## src/rtl/rv_lsu.sv

```systemverilog
// rv_lsu: load/store unit between the core datapath and a variable-latency
// data memory using a req/gnt/rvalid handshake. It builds byte enables,
// lane-aligns store data, extends load data, and stalls the core until the
// access finishes. Misaligned, illegal-size and timed-out accesses complete
// with an error code.
module rv_lsu #(
  parameter int XLEN    = 64,
  parameter int TIMEOUT = 255
) (
  input  logic              in_Clk,
  input  logic              Rst,
  input  logic              in_req,
  input  logic              in_we,
  input  logic [2:0]        in_funct3,
  input  logic [XLEN-1:0]   in_addr,
  input  logic [XLEN-1:0]   in_wr_data,
  output logic              out_stall,
  output logic              out_done,
  output logic [XLEN-1:0]   out_rd_data,
  output logic [1:0]        out_err,
  output logic              out_mem_req,
  output logic              out_mem_we,
  output logic [XLEN-1:0]   out_mem_addr,
  output logic [XLEN/8-1:0] out_mem_be,
  output logic [XLEN-1:0]   out_mem_wdata,
  input  logic              in_mem_gnt,
  input  logic              in_mem_rvalid,
  input  logic [XLEN-1:0]   in_mem_rdata
);

  localparam int NB = XLEN / 8;
  localparam int OB = $clog2(NB);
  localparam int CW = $clog2(TIMEOUT);
  localparam logic [CW-1:0] CNT_LAST = CW'(TIMEOUT - 1);

  typedef enum logic [2:0] {
    S_IDLE,
    S_REQ,
    S_WAIT,
    S_DONE,
    S_ERR
  } state_e;

  state_e r_state;
  state_e w_state_next;

  logic            r_done;
  logic [1:0]      r_err;
  logic [XLEN-1:0] r_rd_data;
  logic            r_mem_req;
  logic            r_mem_we;
  logic [XLEN-1:0] r_mem_addr;
  logic [NB-1:0]   r_mem_be;
  logic [XLEN-1:0] r_mem_wdata;
  logic [OB-1:0]   r_offset;
  logic [2:0]      r_funct3;
  logic [CW-1:0]   r_cnt;

  logic [OB-1:0]   w_offset;
  logic            w_illegal;
  logic            w_misaligned;
  logic            w_bad;
  logic [NB-1:0]   w_mask;
  logic            w_ack;
  logic            w_timeout;
  logic [XLEN-1:0] w_shift;
  logic            w_sign;
  logic            w_fill;
  int              w_nbits;
  logic [XLEN-1:0] w_load;

  assign out_stall     = in_req & ~r_done;
  assign out_done      = r_done;
  assign out_err       = r_err;
  assign out_rd_data   = r_rd_data;
  assign out_mem_req   = r_mem_req;
  assign out_mem_we    = r_mem_we;
  assign out_mem_addr  = r_mem_addr;
  assign out_mem_be    = r_mem_be;
  assign out_mem_wdata = r_mem_wdata;

  // Decode the incoming request: legality, alignment and the unshifted lane mask.
  always_comb begin
    w_offset  = in_addr[OB-1:0];
    w_illegal = (in_funct3 == 3'b111) || (in_we && in_funct3[2]) ||
                ((XLEN == 32) && (in_funct3 == 3'b011 || in_funct3 == 3'b110));
    case (in_funct3[1:0])
      2'b00:   w_misaligned = 1'b0;
      2'b01:   w_misaligned = in_addr[0];
      2'b10:   w_misaligned = |in_addr[1:0];
      default: w_misaligned = |in_addr[2:0];
    endcase
    w_bad = w_illegal | w_misaligned;
    for (int i = 0; i < NB; i++) begin
      w_mask[i] = (i < (1 << in_funct3[1:0]));
    end
  end

  // Shift the returned word down to lane 0, then sign- or zero-extend it.
  always_comb begin
    w_shift = in_mem_rdata >> {r_offset, 3'b000};
    w_nbits = 8 << r_funct3[1:0];
    case (r_funct3[1:0])
      2'b00:   w_sign = w_shift[7];
      2'b01:   w_sign = w_shift[15];
      2'b10:   w_sign = w_shift[31];
      default: w_sign = w_shift[XLEN-1];
    endcase
    w_fill = w_sign & ~r_funct3[2];
    for (int i = 0; i < XLEN; i++) begin
      w_load[i] = (i < w_nbits) ? w_shift[i] : w_fill;
    end
  end

  // Next-state logic: completion on the handshake, abort on the cycle budget.
  always_comb begin
    // NOTE: every signal gets a default first so no path leaves it unassigned,
    // which would otherwise infer a latch.
    w_state_next = r_state;
    w_ack        = 1'b0;
    w_timeout    = 1'b0;
    if (r_state == S_REQ) begin
      w_ack = in_mem_gnt & in_mem_rvalid;
    end else if (r_state == S_WAIT) begin
      w_ack = in_mem_rvalid;
    end
    if ((r_state == S_REQ || r_state == S_WAIT) && r_cnt == CNT_LAST && !w_ack) begin
      w_timeout = 1'b1;
    end
    case (r_state)
      S_IDLE: begin
        if (in_req) begin
          w_state_next = w_bad ? S_ERR : S_REQ;
        end
      end
      S_REQ: begin
        if (w_ack || w_timeout) begin
          w_state_next = S_DONE;
        end else if (in_mem_gnt) begin
          w_state_next = S_WAIT;
        end
      end
      S_WAIT: begin
        if (w_ack || w_timeout) begin
          w_state_next = S_DONE;
        end
      end
      default: w_state_next = S_IDLE;
    endcase
  end

  // State register.
  always_ff @(posedge in_Clk) begin
    // NOTE: sequential state uses non-blocking assignments so every register
    // samples pre-edge values regardless of statement order.
    if (Rst) begin
      r_state <= S_IDLE;
    end else begin
      r_state <= w_state_next;
    end
  end

  // Registered memory-side request, completion pulse, error code and load result.
  always_ff @(posedge in_Clk) begin
    if (Rst) begin
      r_done      <= 1'b0;
      r_err       <= 2'b00;
      r_rd_data   <= '0;
      r_mem_req   <= 1'b0;
      r_mem_we    <= 1'b0;
      r_mem_addr  <= '0;
      r_mem_be    <= '0;
      r_mem_wdata <= '0;
      r_offset    <= '0;
      r_funct3    <= 3'b000;
      r_cnt       <= '0;
    end else begin
      r_done <= 1'b0;
      case (r_state)
        S_IDLE: begin
          if (in_req) begin
            if (w_bad) begin
              r_done    <= 1'b1;
              r_err     <= w_illegal ? 2'b10 : 2'b01;
              r_rd_data <= '0;
            end else begin
              r_mem_req   <= 1'b1;
              r_mem_we    <= in_we;
              r_mem_addr  <= {in_addr[XLEN-1:OB], {OB{1'b0}}};
              r_mem_be    <= w_mask << w_offset;
              r_mem_wdata <= in_wr_data << {w_offset, 3'b000};
              r_offset    <= w_offset;
              r_funct3    <= in_funct3;
              r_cnt       <= '0;
            end
          end
        end
        S_REQ, S_WAIT: begin
          r_cnt <= r_cnt + CW'(1);
          if (w_ack) begin
            r_done    <= 1'b1;
            r_err     <= 2'b00;
            r_rd_data <= r_mem_we ? '0 : w_load;
            r_mem_req <= 1'b0;
          end else if (w_timeout) begin
            r_done    <= 1'b1;
            r_err     <= 2'b11;
            r_rd_data <= '0;
            r_mem_req <= 1'b0;
          end else if (in_mem_gnt) begin
            r_mem_req <= 1'b0;
          end
        end
        default: ;
      endcase
    end
  end

endmodule

```

## config.mk

```make
export PLATFORM = asap7
export DESIGN_NAME = rv_lsu
export DESIGN_NICKNAME = d
export VERILOG_FILES = /design/src/rtl/rv_lsu.sv
export SDC_FILE = /design/constraint.sdc
export NUM_CORES = 1
export LEC_CHECK = 0
export ABC_AREA = 1
export BUFFER_PORTS_ARGS = -buffer_cell BUFx2_ASAP7_75t_R
export CELL_PAD_IN_SITES_DETAIL_PLACEMENT = 1
export CELL_PAD_IN_SITES_GLOBAL_PLACEMENT = 2
export CORE_ASPECT_RATIO = 1.4
export CORE_MARGIN = 1.5
export CORE_UTILIZATION = 33
export CORNER = TC
export CTS_CLUSTER_SIZE = 28
export DETAILED_ROUTE_END_ITERATION = 8
export PLACE_DENSITY = 0.9
export SLEW_MARGIN = 20
export SYNTH_ARGS = -nofsm -noshare
export SYNTH_HDL_FRONTEND = slang
export SYNTH_SLANG_ARGS = --single-unit
```

## constraint.sdc

```tcl
# times in ps, capacitances in fF
create_clock -name in_Clk -period 390 [get_ports in_Clk]
set_input_delay 39 -clock in_Clk [delete_from_list [all_inputs] [get_ports in_Clk]]
set_output_delay 39 -clock in_Clk [all_outputs]
set_load 3 [all_outputs]
```

# ---- Word level (Yosys, flattened, before mapping)
# Index checks and enable logic that the tools add are counted.
dict set report classes {
  addsub 1
  magnitude_cmp 72
  eq_ne 15
  shifts 5
  muxes 101
  bitwise_logic 7
  reduce_logical 19
}
# cell count
set op_table {}
lappend op_table {{less-than comparator 7 x 32 -> 1 bit (first input constant)} 32}
lappend op_table {{less-than comparator 6 x 32 -> 1 bit (first input constant)} 16}
lappend op_table {{two-way mux 64 bit} 5}
lappend op_table {{less-than comparator 4 x 32 -> 1 bit (first input constant)} 8}
lappend op_table {{less-than comparator 5 x 32 -> 1 bit (first input constant)} 8}
lappend op_table {{less-than comparator 3 x 32 -> 1 bit (first input constant)} 4}
lappend op_table {{one-hot mux 64 bit (2 select lines)} 1}
lappend op_table {{two-way mux 1 bit} 76}
lappend op_table {{less-than comparator 1 x 32 -> 1 bit (first input constant)} 2}
lappend op_table {{less-than comparator 2 x 32 -> 1 bit (first input constant)} 2}
lappend op_table {{<< shifter 64 x 6 -> 64 bit} 1}
lappend op_table {{right shift 64 x 6 -> 64 bit} 1}
lappend op_table {{<< shifter 1 x 2 -> 32 bit (first input constant)} 1}
lappend op_table {{<< shifter 4 x 2 -> 32 bit (first input constant)} 1}
lappend op_table {{two-way mux 8 bit} 2}
lappend op_table {{one-hot mux 8 bit (2 select lines)} 1}
lappend op_table {{two-way mux 3 bit} 5}
lappend op_table {{two-way mux 2 bit} 5}
lappend op_table {{one-hot mux 3 bit (3 select lines)} 1}
lappend op_table {{AND reduction 3 bit} 3}
lappend op_table {{adder 8 x 1 -> 8 bit (second input constant)} 1}
lappend op_table {{== test 8 bit (second input constant)} 1}
lappend op_table {{AND reduction 4 bit} 2}
lappend op_table {{<< shifter 8 x 3 -> 8 bit} 1}
lappend op_table {{24 further kinds} 40}
dict set report totals {
  ff_bits 219
  input_bits 201
  output_inout_bits 206
  elab_cells 232
}

# ---- Longest topological paths before layout
# Gate-level depths: netlist (run 1).
dict set report logic_depth {
  word_depth 9
  ltp_mapped 13
  ltp_nobuf 11
}

# ---- Least setup slack after synthesis (run 1)
# No wires, ideal clock.
dict set report synth_path {
  path_type {flip-flop to flip-flop}
  from {reg r_offset[0]}
  to {reg r_rd_data[20], in the netlist out_rd_data[20]}
  setup_ps 21.5
  t_arrival_ps 289.8
  required_time_ps 368.5
  setup_slack_ps 78.8
  stages_incl_launch_ff 12
  n_path_buf 3
  period_less_slack_ps 311.2
  cell_sequence {DFFHQNx1 > BUFx3 > BUFx4f > BUFx3 > NOR2x1 > AO21x1 > NOR2x1 > OAI21x1 > AO21x1 > OAI21x1 > NAND2x1 > AOI21x1}
}
dict set report synth_via {
  elab_chain_len 7
}
# item line
set synth_lines {}
lappend synth_lines {{from (decl)} 55} ;# logic [OB-1:0] r_offset;
lappend synth_lines {{from (signal assigned)} 192} ;# r_offset <= w_offset;
lappend synth_lines {{right shift 64 x 6 -> 64 bit *} 101} ;# w_shift = in_mem_rdata >> {r_offset, 3'b000};
lappend synth_lines {{one-hot mux 1 bit (3 select lines)} 103} ;# case (r_funct3[1:0])
lappend synth_lines {{bitwise AND 1 bit} 109} ;# w_fill = w_sign & ~r_funct3[2];
lappend synth_lines {{two-way mux 1 bit *} 111} ;# w_load[i] = (i < w_nbits) ? w_shift[i] : w_fill;
lappend synth_lines {{two-way mux 64 bit *} 203} ;# r_rd_data <= r_mem_we ? '0 : w_load;
lappend synth_lines {{two-way mux 64 bit *} 200} ;# if (w_ack) begin
lappend synth_lines {{one-hot mux 64 bit (2 select lines) *} 179} ;# case (r_state)
lappend synth_lines {{to (signal assigned)} 203}
lappend synth_lines {{to (decl)} 49} ;# logic [XLEN-1:0] r_rd_data;
# Every way passes the cells marked *; elsewhere a longest branch is shown, timed or not.
# A chain may end at the register's enable or synchronous reset.

# ---- Worst setup path after layout (run 1)
dict set report layout_path {
  from {reg r_offset[0]}
  to {reg r_rd_data[19], in the netlist out_rd_data[19]}
}
# The elaborated chain is that of the path after synthesis.

==> impl_results.md, run 1 <==
- Most frequent cells in the layout: BUFx2, INVx1, OA21x2, AO21x1, DFFHQNx1
- Layout cell share with drive strength beyond 1: 44.9%
- Commonest non-fill, non-tap cell in the layout: BUFx2
- Vias in the first global route: 17,200
- Fin Clk Skew: approximately 8.1 ps
- Die X: around 24 µm
- Synth top area cells: DFFHQNx1, OA21x2, AO21x1
- Mapped Area: approximately 210 µm²
- Input/output buffers: about 400
- Synth Warn #: 1
- Clock transition at the registers of the reported paths: around 18 ps
- Final setup TNS: 0 ps
- Core Region: 634 µm²
- GPL Wtd Cong: about 0.58
- Critical Path RT: 462 ps
- Final worst-path setup slack: 18.3 ps
- Worst R2R Start: r_offset[0]$_SDFFE_PP0P_
- DR WL M3: about 3600 µm
- Worst-skew pair later-pin latency: 83 ps
- Critical path endpoint category: flop
- Busiest grt layer: M3
- Static leakage: between 200 and 250 nW
- Gate Count Post-Synth: approximately 1,900
- Pins over their slew limit: 0
- Grt M4 use: about 3.5%
- M2 Use GR: 20.4%
- Gr usage total: between 10% and 20%
- Peak Freq: about 2700 MHz
- Synth cell types: 36
- M2 WL: between 2000 and 2500 µm
- TritonCTS clock tree: done
- Avg Synthesized Cell Area: around 0.11 µm²
- Final period util: a little over nine tenths
- Setup crit start: r_offset[0]$_SDFFE_PP0P_
- Std cell rows: 110
- Unrepaired setup endpoints after global routing: no
- GR Util M3: roughly 22%
- Register bit total from synthesis: 219
- Die Y: 32.9 µm
- Synth top area share: 30.2%
- Clk root buf: BUFx8
- Post-DP HPWL: between 5000 and 6000 µm
- Endpoints failing hold: 0
- Routed WL per cell: approximately 2.7 µm
- CP arrival: about 440 ps
- Power Dens Cells: about 11,000 nW/µm²
- Min-Delay Path Class: in -> reg
- Clock Tree Buf Depth: 3
- CTS sink cnt: about 220
- Number of vias per cell: roughly 7.0
- Max rail drop VDD: between 5000 and 6000 µV
- FILL cells: between 4,000 and 5,000
- DP Worst Slack: between 30 and 40 ps
- Ports: about 410
- R2R Setup Slk: 18 ps
- Largest net degree at the start of global routing: approximately 120
- Iteration-0 DRC Markers: roughly 320
- GRT overflow: 0
- Maxcap violations: 0
- Max_slew headroom: 15.2%
- Htree depth: 1
- Seq/Total Area, Yosys: between 30% and 40%
- Area Overhead vs Synth: 20.9%
- CP Max Fanout: 21
- Post-CTS sizing: 0
- Routed Antenna Nets: 0
- DRC viols: 0
- Status: complete, no violations
- Final Setup Violations: 0
- Min cycle time layout: ~370 ps
- Die footprint: roughly 800 µm²
- Nets: roughly 2,500
- Initial core utilization: between 30 and 40%
- Synth area leader: DFFHQNx1
- Worst slew pin tran: around 270 ps
- Post-Route WL: between 7000 and 8000 µm
- First-pass GRT wire length: 10,200 µm
- HP Start: in_req
- M4 WL: just under 700 µm
- Ant. Diodes: 0
- Startpoint Class: flop
- Vias: around 18,000
- Inserted Clock Buffers: 15
- First-pass DRT Iterations: 4
- Critical path type: reg -> reg
==> Yosys cell counts <==
master / n
BUFx6f: 9
AO21x1: 221
AND3x1: 38
INVx3: 3
OR3x1: 12
AND2x4: 1
OR2x2: 18
OA211x2: 20
NOR2x2: 3
XNOR2x2: 1
BUFx3: 18
OA21x2: 249
NOR2x1: 115
INVx8: 1
BUFx4f: 3
BUFx12f: 6
NOR3x1: 1
NAND2x1: 187
AO221x1: 3
INVx1: 268
NAND3x1: 1
DFFHQNx1: 219
AO22x1: 8
BUFx4: 2
XOR2x2: 4
AOI21x1: 113
BUFx2: 114
AOI211x1: 1
AND3x4: 1
TIELOx1: 1
NAND2x2: 34
AND2x2: 97
AND4x1: 7
AND5x1: 1
INVx2: 4
OAI21x1: 96
==> cells by family (layout without fill, tap and decap cells) <==
kind of cell	count (synthesis)	count (layout)	share of synthesized area, %
xor+xnor	5	5	0.380
simple gates	516	516	22.6
buf+inv	428	882	12.1
other cells	1	3	0.0207
flops	219	219	30.2
compound gates	711	711	34.6
==> worst max-delay path: stages (launching register included) <==
cell      delay [ps]
DFFHQNx2          98
AND2x2            46
NAND2x1           18
AOI21x1           22
OAI21x1           19
NAND2x1           12
OAI21x1           42
BUFx6f            44
OAI21x1           18
NAND2x1           18
AOI21x1           12
==> what timing repair did <==
action                                  in CTS  in global routing
endpoints found under the setup margin       0                  0
hold endpoints to repair                    88                  0
hold buffers                               136                  0
setup buffers                                0                  0
==> per-layer routing <==
layer | vias up | part of all wire (%)
M1 | 6926 | -
M2 | 9771 | 35
M3 | 978 | 51
M4 | 212 | 9.9
M5 | 4 | 4.2
M6 | 2 | 0
M7 | - | 0
==> area by class of cell <==
| type | instances | area [µm²] | area share (%) |
|---|---|---|---|
| Multi-Input combinational cell | 1232 | 122 | 47.6 |
| Sequential cell | 219 | 63.9 | 25.0 |
| Timing Repair Buffer | 581 | 45.0 | 17.6 |
| Inverter | 276 | 12.5 | 4.88 |
| Tap cell | 220 | 6.42 | 2.51 |
| Clock buffer | 20 | 5.00 | 1.96 |
| Clock inverter | 5 | 0.787 | 0.308 |
| Tie cell | 3 | 0.131 | 0.0514 |
==> worst paths after layout <==
check                                                 endpoint  cells after the start
worst min register to register  out_mem_wdata[10]$_SDFFE_PP0P_                      2
worst max-delay path              out_rd_data[19]$_SDFFE_PP0P_                     10
worst min-delay path                   r_state[2]$_SDFFE_PP0P_                      4
worst max register to register    out_rd_data[19]$_SDFFE_PP0P_                     10
==> sequential cells by signal (all words and copies together), names as in the netlist <==
signal / count
out_err: 2
r_state: 3
out_rd_data: 64
r_funct3: 3
out_mem_be: 8
r_offset: 3
out_done: 1
out_mem_we: 1
r_cnt: 8
out_mem_addr: 61
out_mem_req: 1
out_mem_wdata: 64
==> report_power, final <==
group	switching, W	total [W]	internal (W)	leakage [nW]
sequential	0.0000418	0.000873	0.000831	48.6
combinational	0.000764	0.00131	0.000544	187
clock	0.000262	0.000536	0.000274	8.34
==> stage by stage <==
| stage | area (µm²) | hold WS, ps | utilization, % | std cells | power, W |
|---|---|---|---|---|---|
| 5_1_grt | 255 | 4.44 | 40.3 | 2556 | 0.00280 |
| 3_3_place_gp | 240 | 65.8 | 37.8 | 2395 | 0.00217 |
| 2_1_floorplan | 211 | 49.1 | - | 1882 | 0.00196 |
| 6_report | 255 | 7.16 | 40.3 | 2556 | 0.00272 |
| 3_5_place_dp | 240 | 66.2 | 37.8 | 2395 | 0.00218 |
| 4_1_cts | 255 | 2.65 | 40.3 | 2556 | 0.00273 |
Power figures use the tool's default switching activity.
==> inputs of run 2 (changes only) <==
- ABC_AREA: 1 -> 0
- CAP_MARGIN: unset -> 20
- SLEW_MARGIN: 20 -> 30
==> run 2 against run 1 <==
  * Core utilization shrank 0.90 points
  * Clock power fell by 4.5%
  * Clock-buffer cell count unchanged
  * First-iteration DRC count up 21%
==> impl_results.md, run 2 <==
- Critical path type: reg -> reg (unchanged)
- Maxcap violations: 0 (unchanged)
- Clock transition at the registers of the reported paths: 17 ps (was 18 ps)
- Critical path's top delay family: compound AO/OA/AOI/OAI gates (unchanged)
- Number of vias per cell: 7.63 (was 7.00)
- Worst-skew pair later-pin latency: 84 ps (was 83 ps)
- Async SR Flop Fraction: 0% (unchanged)
- Gr usage total: 10.4% (was 10.2%)
- DRC viols: 0 (unchanged)
- Initial core utilization: 33.5% (was 33.3%)
- Min cycle time layout: 372 ps (about the same)
- Placed insts: 2,256 (was 2,395)
- Placed inst area: 229 µm² (was 240 µm²)
- Min-Delay Path Class: in -> reg (unchanged)
- Critical path endpoint category: flop (unchanged)
- Status: complete, no violations (unchanged)
- R2R Path End: out_rd_data[19]$_SDFFE_PP0P_ (unchanged)
- Synth top area cells: DFFHQNx1, OA211x2, OR3x1 (was DFFHQNx1, OA21x2, AO21x1)
- Nets: 2,286 (was 2,529)
- CP Max Fanout: 84 (was 21)
- Gate Count Post-Synth: 1,767 (was 1,880)
- Routed Antenna Nets: 0 (unchanged)
- Reg2reg path depth: 9 (was 10)
- Most used cell, CP: AOI21x1
- Avg Synthesized Cell Area: 0.114 µm² (was 0.112 µm²)
- Endpoints failing hold: 0 (unchanged)
- CP arrival: 445 ps (was 443 ps)
- Max_slew headroom: 41.3% (was 15.2%)
- Power Dens Cells: 7350 nW/µm² (was 10,600 nW/µm²)
- Ports: 407 (unchanged)
- Final setup TNS: 0 ps (unchanged)
- WP buf/inv: 2 (was 1)
- Vias in the first global route: 16,700 (was 17,200)
- Pins over their slew limit: 0 (unchanged)
- Startpoint Class: flop (unchanged)
- Die footprint: 770 µm² (was 803 µm²)
- CTS sink cnt: 219 (unchanged)
- FILL cells: 3,918 (was 4,194)
- TritonCTS clock tree: done (unchanged)
- CP max stage delay: 60 ps (was 98 ps)
- Final cell count without fillers: 2,305 (was 2,556)
- Post-DP HPWL: 5390 µm (was 5370 µm)
- Clk root buf: BUFx8 (unchanged)
- Synth Flop Type: DFFHQNx1 (unchanged)
- Cell area after layout: 237 µm² (was 255 µm²)
- Routed WL per cell: 3.02 µm (was 2.74 µm)
- Largest net degree at the start of global routing: 86 (was 115)
- Peak Freq: 2680 MHz (was 2690 MHz)
- Utilization after layout: 39.4% (was 40.3%)
- Critical Path RT: 463 ps (was 462 ps)
- R2R Setup Slk: 18 ps (about the same)
- Seq/Total Area, Yosys: 31.7% (was 30.2%)
- Input/output buffers: 403 (unchanged)
- Post-Route WL: 6970 µm (was 7010 µm)
- Critical Path, Cell by Cell: BUFx3 -> BUFx6f -> AND2x2 -> AOI21x1 -> AOI21x1 -> AO22x1 -> NAND2x1 -> AO21x1 -> AOI21x1 (was AND2x2 -> NAND2x1 -> AOI21x1 -> OAI21x1 -> NAND2x1 -> OAI21x1 -> BUFx6f -> OAI21x1 -> NAND2x1 -> AOI21x1)
- Max rail drop VDD: 3370 µV (was 5770 µV)
- Hold-critical path depth: 3 (was 4)
- First-pass GRT wire length: 9980 µm (was 10,200 µm)
- Iteration-0 DRC Markers: 390 (was 322)
- Htree depth: 1 (unchanged)
- Synth top area share: 31.7% (was 30.2%)
- Area occupied by registers: 63.9 µm² (unchanged)
- Footprint of the multi-input gates: 113 µm² (was 122 µm²)
- Mapped Area: 202 µm² (was 211 µm²)
- GPL Wtd Cong: 0.578 (was 0.577)
- Core Region: 602 µm² (was 634 µm²)
- Die X: 23.9 µm (was 24.4 µm)
- GRT overflow: 0 (unchanged)
- Worst slew pin tran: 188 ps (was 271 ps)
- First-pass DRT Iterations: 4 (unchanged)
- Area Overhead vs Synth: 17.8% (was 20.9%)
- Std cell rows: 107 (was 110)
- Unrepaired setup endpoints after global routing: no (unchanged)
- Most numerous cell in the Yosys netlist: INVx1 (unchanged)
- Most frequent cells in the layout: BUFx2, INVx1, DFFHQNx1, OA211x2, OR3x1 (was BUFx2, INVx1, OA21x2, AO21x1, DFFHQNx1)
- Slowest cell on the critical path: DFFHQNx2 (unchanged)
- Static leakage: 220 nW (was 244 nW)
- Commonest non-fill, non-tap cell in the layout: BUFx2 (unchanged)
- Synth cell types: 39 (was 36)
- Worst R2R Start: r_offset[0]$_SDFFE_PP0P_ (unchanged)
- Register bit total from synthesis: 219 (unchanged)
- Die Y: 32.2 µm (was 32.9 µm)
- Final Setup Violations: 0 (unchanged)
- Synth Warn #: 1 (unchanged)
- Top post-synthesis cells by count: INVx1, DFFHQNx1, OA211x2 (was INVx1, OA21x2, AO21x1)
- Fin Clk Skew: 7.26 ps (was 8.10 ps)
- Layout cell share with drive strength beyond 1: 42.6% (was 44.9%)
- Synth area leader: DFFHQNx1 (unchanged)
- Inserted Clock Buffers: 14 (was 15)
- Clock Tree Buf Depth: 3 (unchanged)
- Ant. Diodes: 0 (unchanged)
- Final period util: 95.5% (was 95.3%)
- HP Start: in_wr_data[6] (was in_req)
- Hold EP: out_mem_wdata[6]$_SDFFE_PP0P_ (was r_state[2]$_SDFFE_PP0P_)
- Vias: 17,600 (was 17,900)
==> run 2: worst max path at each step <==
stage / start / to / slack, ps / depth (start not counted)
after global placement: in_funct3[1] / out_mem_wdata[63]$_SDFFE_PP0P_ / 36 / 7
final: r_offset[0]$_SDFFE_PP0P_ / out_rd_data[19]$_SDFFE_PP0P_ / 18 / 9
after global routing: r_offset[0]$_SDFFE_PP0P_ / out_rd_data[18]$_SDFFE_PP0P_ / 14 / 7
after detailed placement: in_funct3[1] / out_mem_wdata[63]$_SDFFE_PP0P_ / 35 / 7
after CTS: r_offset[0]$_SDFFE_PP0P_ / out_rd_data[18]$_SDFFE_PP0P_ / 26 / 7
after floorplan: r_offset[0]$_SDFFE_PP0P_ / out_rd_data[21]$_SDFFE_PP0P_ / 72 / 9
==> run 2: where the power goes <==
group	leakage, nW	total [W]	internal [W]	switching [W]
Clock	7.79	0.000512	0.000267	0.000245
Combinational	163	0.000501	0.000214	0.000287
Sequential	48.5	0.000731	0.000715	0.0000165
Total	220	0.00174	0.00120	0.000549
==> run 2: cells by family (layout without fill, tap and decap cells) <==
logic type	Yosys count	count (layout)	synth area share (%)
and+or+nand+nor	528	528	23.1
xor gates and xnor gates	6	6	0.485
DFF	219	219	31.7
buffers and inverters	442	764	12.1
other	1	3	0.0217
AOI/OAI and AO/OA	571	571	32.6
==> run 2: timing repair <==
item / CTS / global route
hold buffers: 20 / 4
resized for setup: 0 / 1
endpoints found under the hold margin: 20 / 4
setup buffers: 0 / 0
endpoints found under the setup margin: 0 / 14
==> run 2: metal layers <==
layer  vias up  track usage [%]  wire length, µm
M7           -                0                0
M5           4             4.16              455
M6           2                0                3
M2        9576             20.2             2300
M1        6630                -                -
M3        1103             22.3             3480
M4         267             3.57              734
==> run 2: cell type report <==
cell class / instances / share of cell area, %
inverters: 275 / 5.09
flip-flops and latches: 219 / 26.9
repair buffers: 467 / 15.4
multi-input cells: 1105 / 47.8
well taps: 214 / 2.63
tie cells: 3 / 0.0553
clock inverters: 2 / 0.0614
clock buffers: 20 / 2.11
==> run 2: per-stage QoR <==
step	hold slack, ps	power [W]	worst slack (ps)
global placement	58.8	0.00124	36.4
CTS	0.0155	0.00175	25.8
finish	3.47	0.00174	17.5
global route	0.222	0.00179	14.4
detailed placement	58.3	0.00125	35.2
floorplan	56.4	0.00112	72.3
==> run 2: worst reg2reg max path, stage delays in order (launching register included) <==
cell      delay, ps
DFFHQNx2         60
BUFx3            34
BUFx6f           34
AND2x2          103
AOI21x1          23
AOI21x1          14
AO22x1           41
NAND2x1          19
AO21x1           25
AOI21x1          10
==> inputs of run 3 (changes only) <==
- CORE_ASPECT_RATIO: 1.4 -> unset
==> run 3 against run 2 <==
  * Cell count grew 1.1%
  * Die area shrank 0.27%
  * Register-to-register slack gained 5 ps
  * Critical endpoint is now out_rd_data[0]$_SDFFE_PP0P_
==> impl_results.md, run 3 (synthesis gave the netlist of run 2 again) <==
- Ports: 407 (unchanged)
- Routed WL per cell: 2.92 µm (was 3.02 µm)
- DP Worst Slack: 50.3 ps (was 35.2 ps)
- Pins over their slew limit: 0 (unchanged)
- Cts hold-fix bufs: 75 (was 20)
- GRT overflow: 0 (unchanged)
- Busiest grt layer: M3 (unchanged)
- Inserted Clock Buffers: 15 (was 14)
- CP Max Fanout: 74 (was 84)
- Final worst-path setup slack: 22.9 ps (was 17.5 ps)
- Critical path type: reg -> reg (unchanged)
- Placed inst area: 229 µm² (about the same)
- Status: complete, no violations (unchanged)
- Final period util: 94.1% (was 95.5%)
- Largest net degree at the start of global routing: 92 (was 86)
- Post-Route WL: 6820 µm (was 6970 µm)
- Static leakage: 224 nW (was 220 nW)
- Sw frac: 31.7% (was 31.5%)
- Clk network pwr share: 30.8% (was 29.3%)
- Clock transition at the registers of the reported paths: 18 ps (was 17 ps)
- CP arrival: 439 ps (was 445 ps)
- FILL cells: 3,903 (was 3,918)
- Worst-skew pair later-pin latency: 87 ps (was 84 ps)
- Footprint of the multi-input gates: 113 µm² (about the same)
- First-pass DRT Iterations: 4 (unchanged)
- Die footprint: 768 µm² (was 770 µm²)
- Ant. Diodes: 0 (unchanged)
- Layout cell share with drive strength beyond 1: 44.1% (was 42.6%)
- Post-DP HPWL: 5190 µm (was 5390 µm)
- Area Overhead vs Synth: 19.5% (was 17.8%)
- Maxcap violations: 0 (unchanged)
- GPL Wtd Cong: 0.596 (was 0.578)
- Clk root buf: BUFx8 (unchanged)
- Final setup TNS: 0 ps (unchanged)
- Setup bufs post-CTS: 0 (unchanged)
- Final Setup Violations: 0 (unchanged)
- Min cycle time layout: 367 ps (was 372 ps)
- Number of vias per cell: 7.66 (was 7.63)
- Nets: 2,342 (was 2,286)
- Routed Antenna Nets: 0 (unchanged)
- Clock Tree Buf Depth: 3 (unchanged)
- Commonest non-fill, non-tap cell in the layout: BUFx2 (unchanged)
- Vias: 17,900 (was 17,600)
- P_sw: 0.000569 W (was 0.000549 W)
- M2 Use GR: 21.4% (was 20.2%)
- Cell area after layout: 241 µm² (was 237 µm²)
- Most frequent cells in the layout: BUFx2, INVx1, DFFHQNx1, OA211x2, OR3x1 (unchanged)
- Combinational share of power: 28.4% (was 28.7%)
- Input/output buffers: 403 (unchanged)
- GR Util M3: 21.4% (was 22.3%)
- DRC viols: 0 (unchanged)
- Max_slew headroom: 37.8% (was 41.3%)
- P_int: 0.00123 W (was 0.00120 W)
- TritonCTS clock tree: done (unchanged)
- Fin Clk Skew: 8.57 ps (was 7.26 ps)
- Vias in the first global route: 16,800 (was 16,700)
- Htree depth: 1 (unchanged)
- Iteration-0 DRC Markers: 415 (was 390)
- Initial core utilization: 33.2% (was 33.5%)
- Sequential share of power: 40.8% (was 41.9%)
- Critical path endpoint category: flop (unchanged)
- Max rail drop VDD: 3700 µV (was 3370 µV)
- First-pass GRT wire length: 9870 µm (was 9980 µm)
- Die Y: 27.7 µm (was 32.2 µm)
- Post-CTS sizing: 0 (unchanged)
- Critical Path RT: 462 ps (was 463 ps)
- Area occupied by registers: 63.9 µm² (unchanged)
- Min-Delay Path Class: in -> reg (unchanged)
- Core Region: 606 µm² (was 602 µm²)
- Reg2reg path depth: 9 (unchanged)
- Hold-critical path depth: 4 (was 3)
- Worst slew pin tran: 199 ps (was 188 ps)
- Endpoints failing hold: 0 (unchanged)
- Std cell rows: 91 (was 107)
- Peak Freq: 2720 MHz (was 2680 MHz)
- Power Dens Cells: 7450 nW/µm² (was 7350 nW/µm²)
- Gr usage total: 10.2% (was 10.4%)
- Hold slack final: 4.39 ps (was 3.47 ps)
- Unrepaired setup endpoints after global routing: no (unchanged)
- CTS sink cnt: 219 (unchanged)
- Utilization after layout: 39.7% (was 39.4%)
- Die X: 27.7 µm (was 23.9 µm)
- Grt M4 use: 3.70% (was 3.57%)
- Startpoint Class: flop (unchanged)
## run 3: changes by cell type in the layout (fill, tap and decap cells not counted), sizes merged
cell  delta
BUF     +55
INV      +3
## run 3: layout make-up
type	count	area share, %
multi-input combinational	1105	47.1
sequential	219	26.5
timing repair buffer	522	16.7
inverter	275	5.02
tap	182	2.20
clock buffer	20	2.16
clock inverter	5	0.248
tie	3	0.0545
## run 3: worst paths after layout
kind                                        from                              to  slack [ps]
setup reg to reg        r_offset[0]$_SDFFE_PP0P_     out_rd_data[0]$_SDFFE_PP0P_          23
hold reg to reg   out_mem_wdata[53]$_SDFFE_PP0P_  out_mem_wdata[53]$_SDFFE_PP0P_          59
setup / recovery        r_offset[0]$_SDFFE_PP0P_     out_rd_data[0]$_SDFFE_PP0P_          23
hold / removal                    in_wr_data[10]  out_mem_wdata[10]$_SDFFE_PP0P_           4
## run 3: through the flow
step	total power [W]	cells
floorplan	0.00112	1769
global placement	0.00124	2230
detailed placement	0.00125	2230
CTS	0.00180	2330
global route	0.00184	2331
finish	0.00179	2331
## run 3: layer usage
layer / share of wire, % / vias up / wire (µm)
M1: - / 6744 / -
M2: 35 / 9675 / 2360
M3: 49 / 1158 / 3320
M4: 12 / 274 / 785
M5: 5.1 / 4 / 348
M6: 0.10 / 0 / 7
M7: 0 / - / 0
## run 3: power by group through the flow
stage	Sequential, W	Combinational [W]	Clock [W]
after detailed placement	0.000754	0.000493	0
final	0.000731	0.000510	0.000553
after global placement	0.000754	0.000490	0
after floorplan	0.000750	0.000369	0
after global routing	0.000731	0.000531	0.000581
after CTS	0.000732	0.000508	0.000561
## run 3: critical path, cell delays in order, from the launching register on
cell and delay (ps):
DFFHQNx2 60, BUFx6f 29, BUFx6f 41, AND2x2 37, AO21x1 21, NOR2x1 12
AO21x1 33, OA21x2 31, OAI22x1 15, AND2x2 26
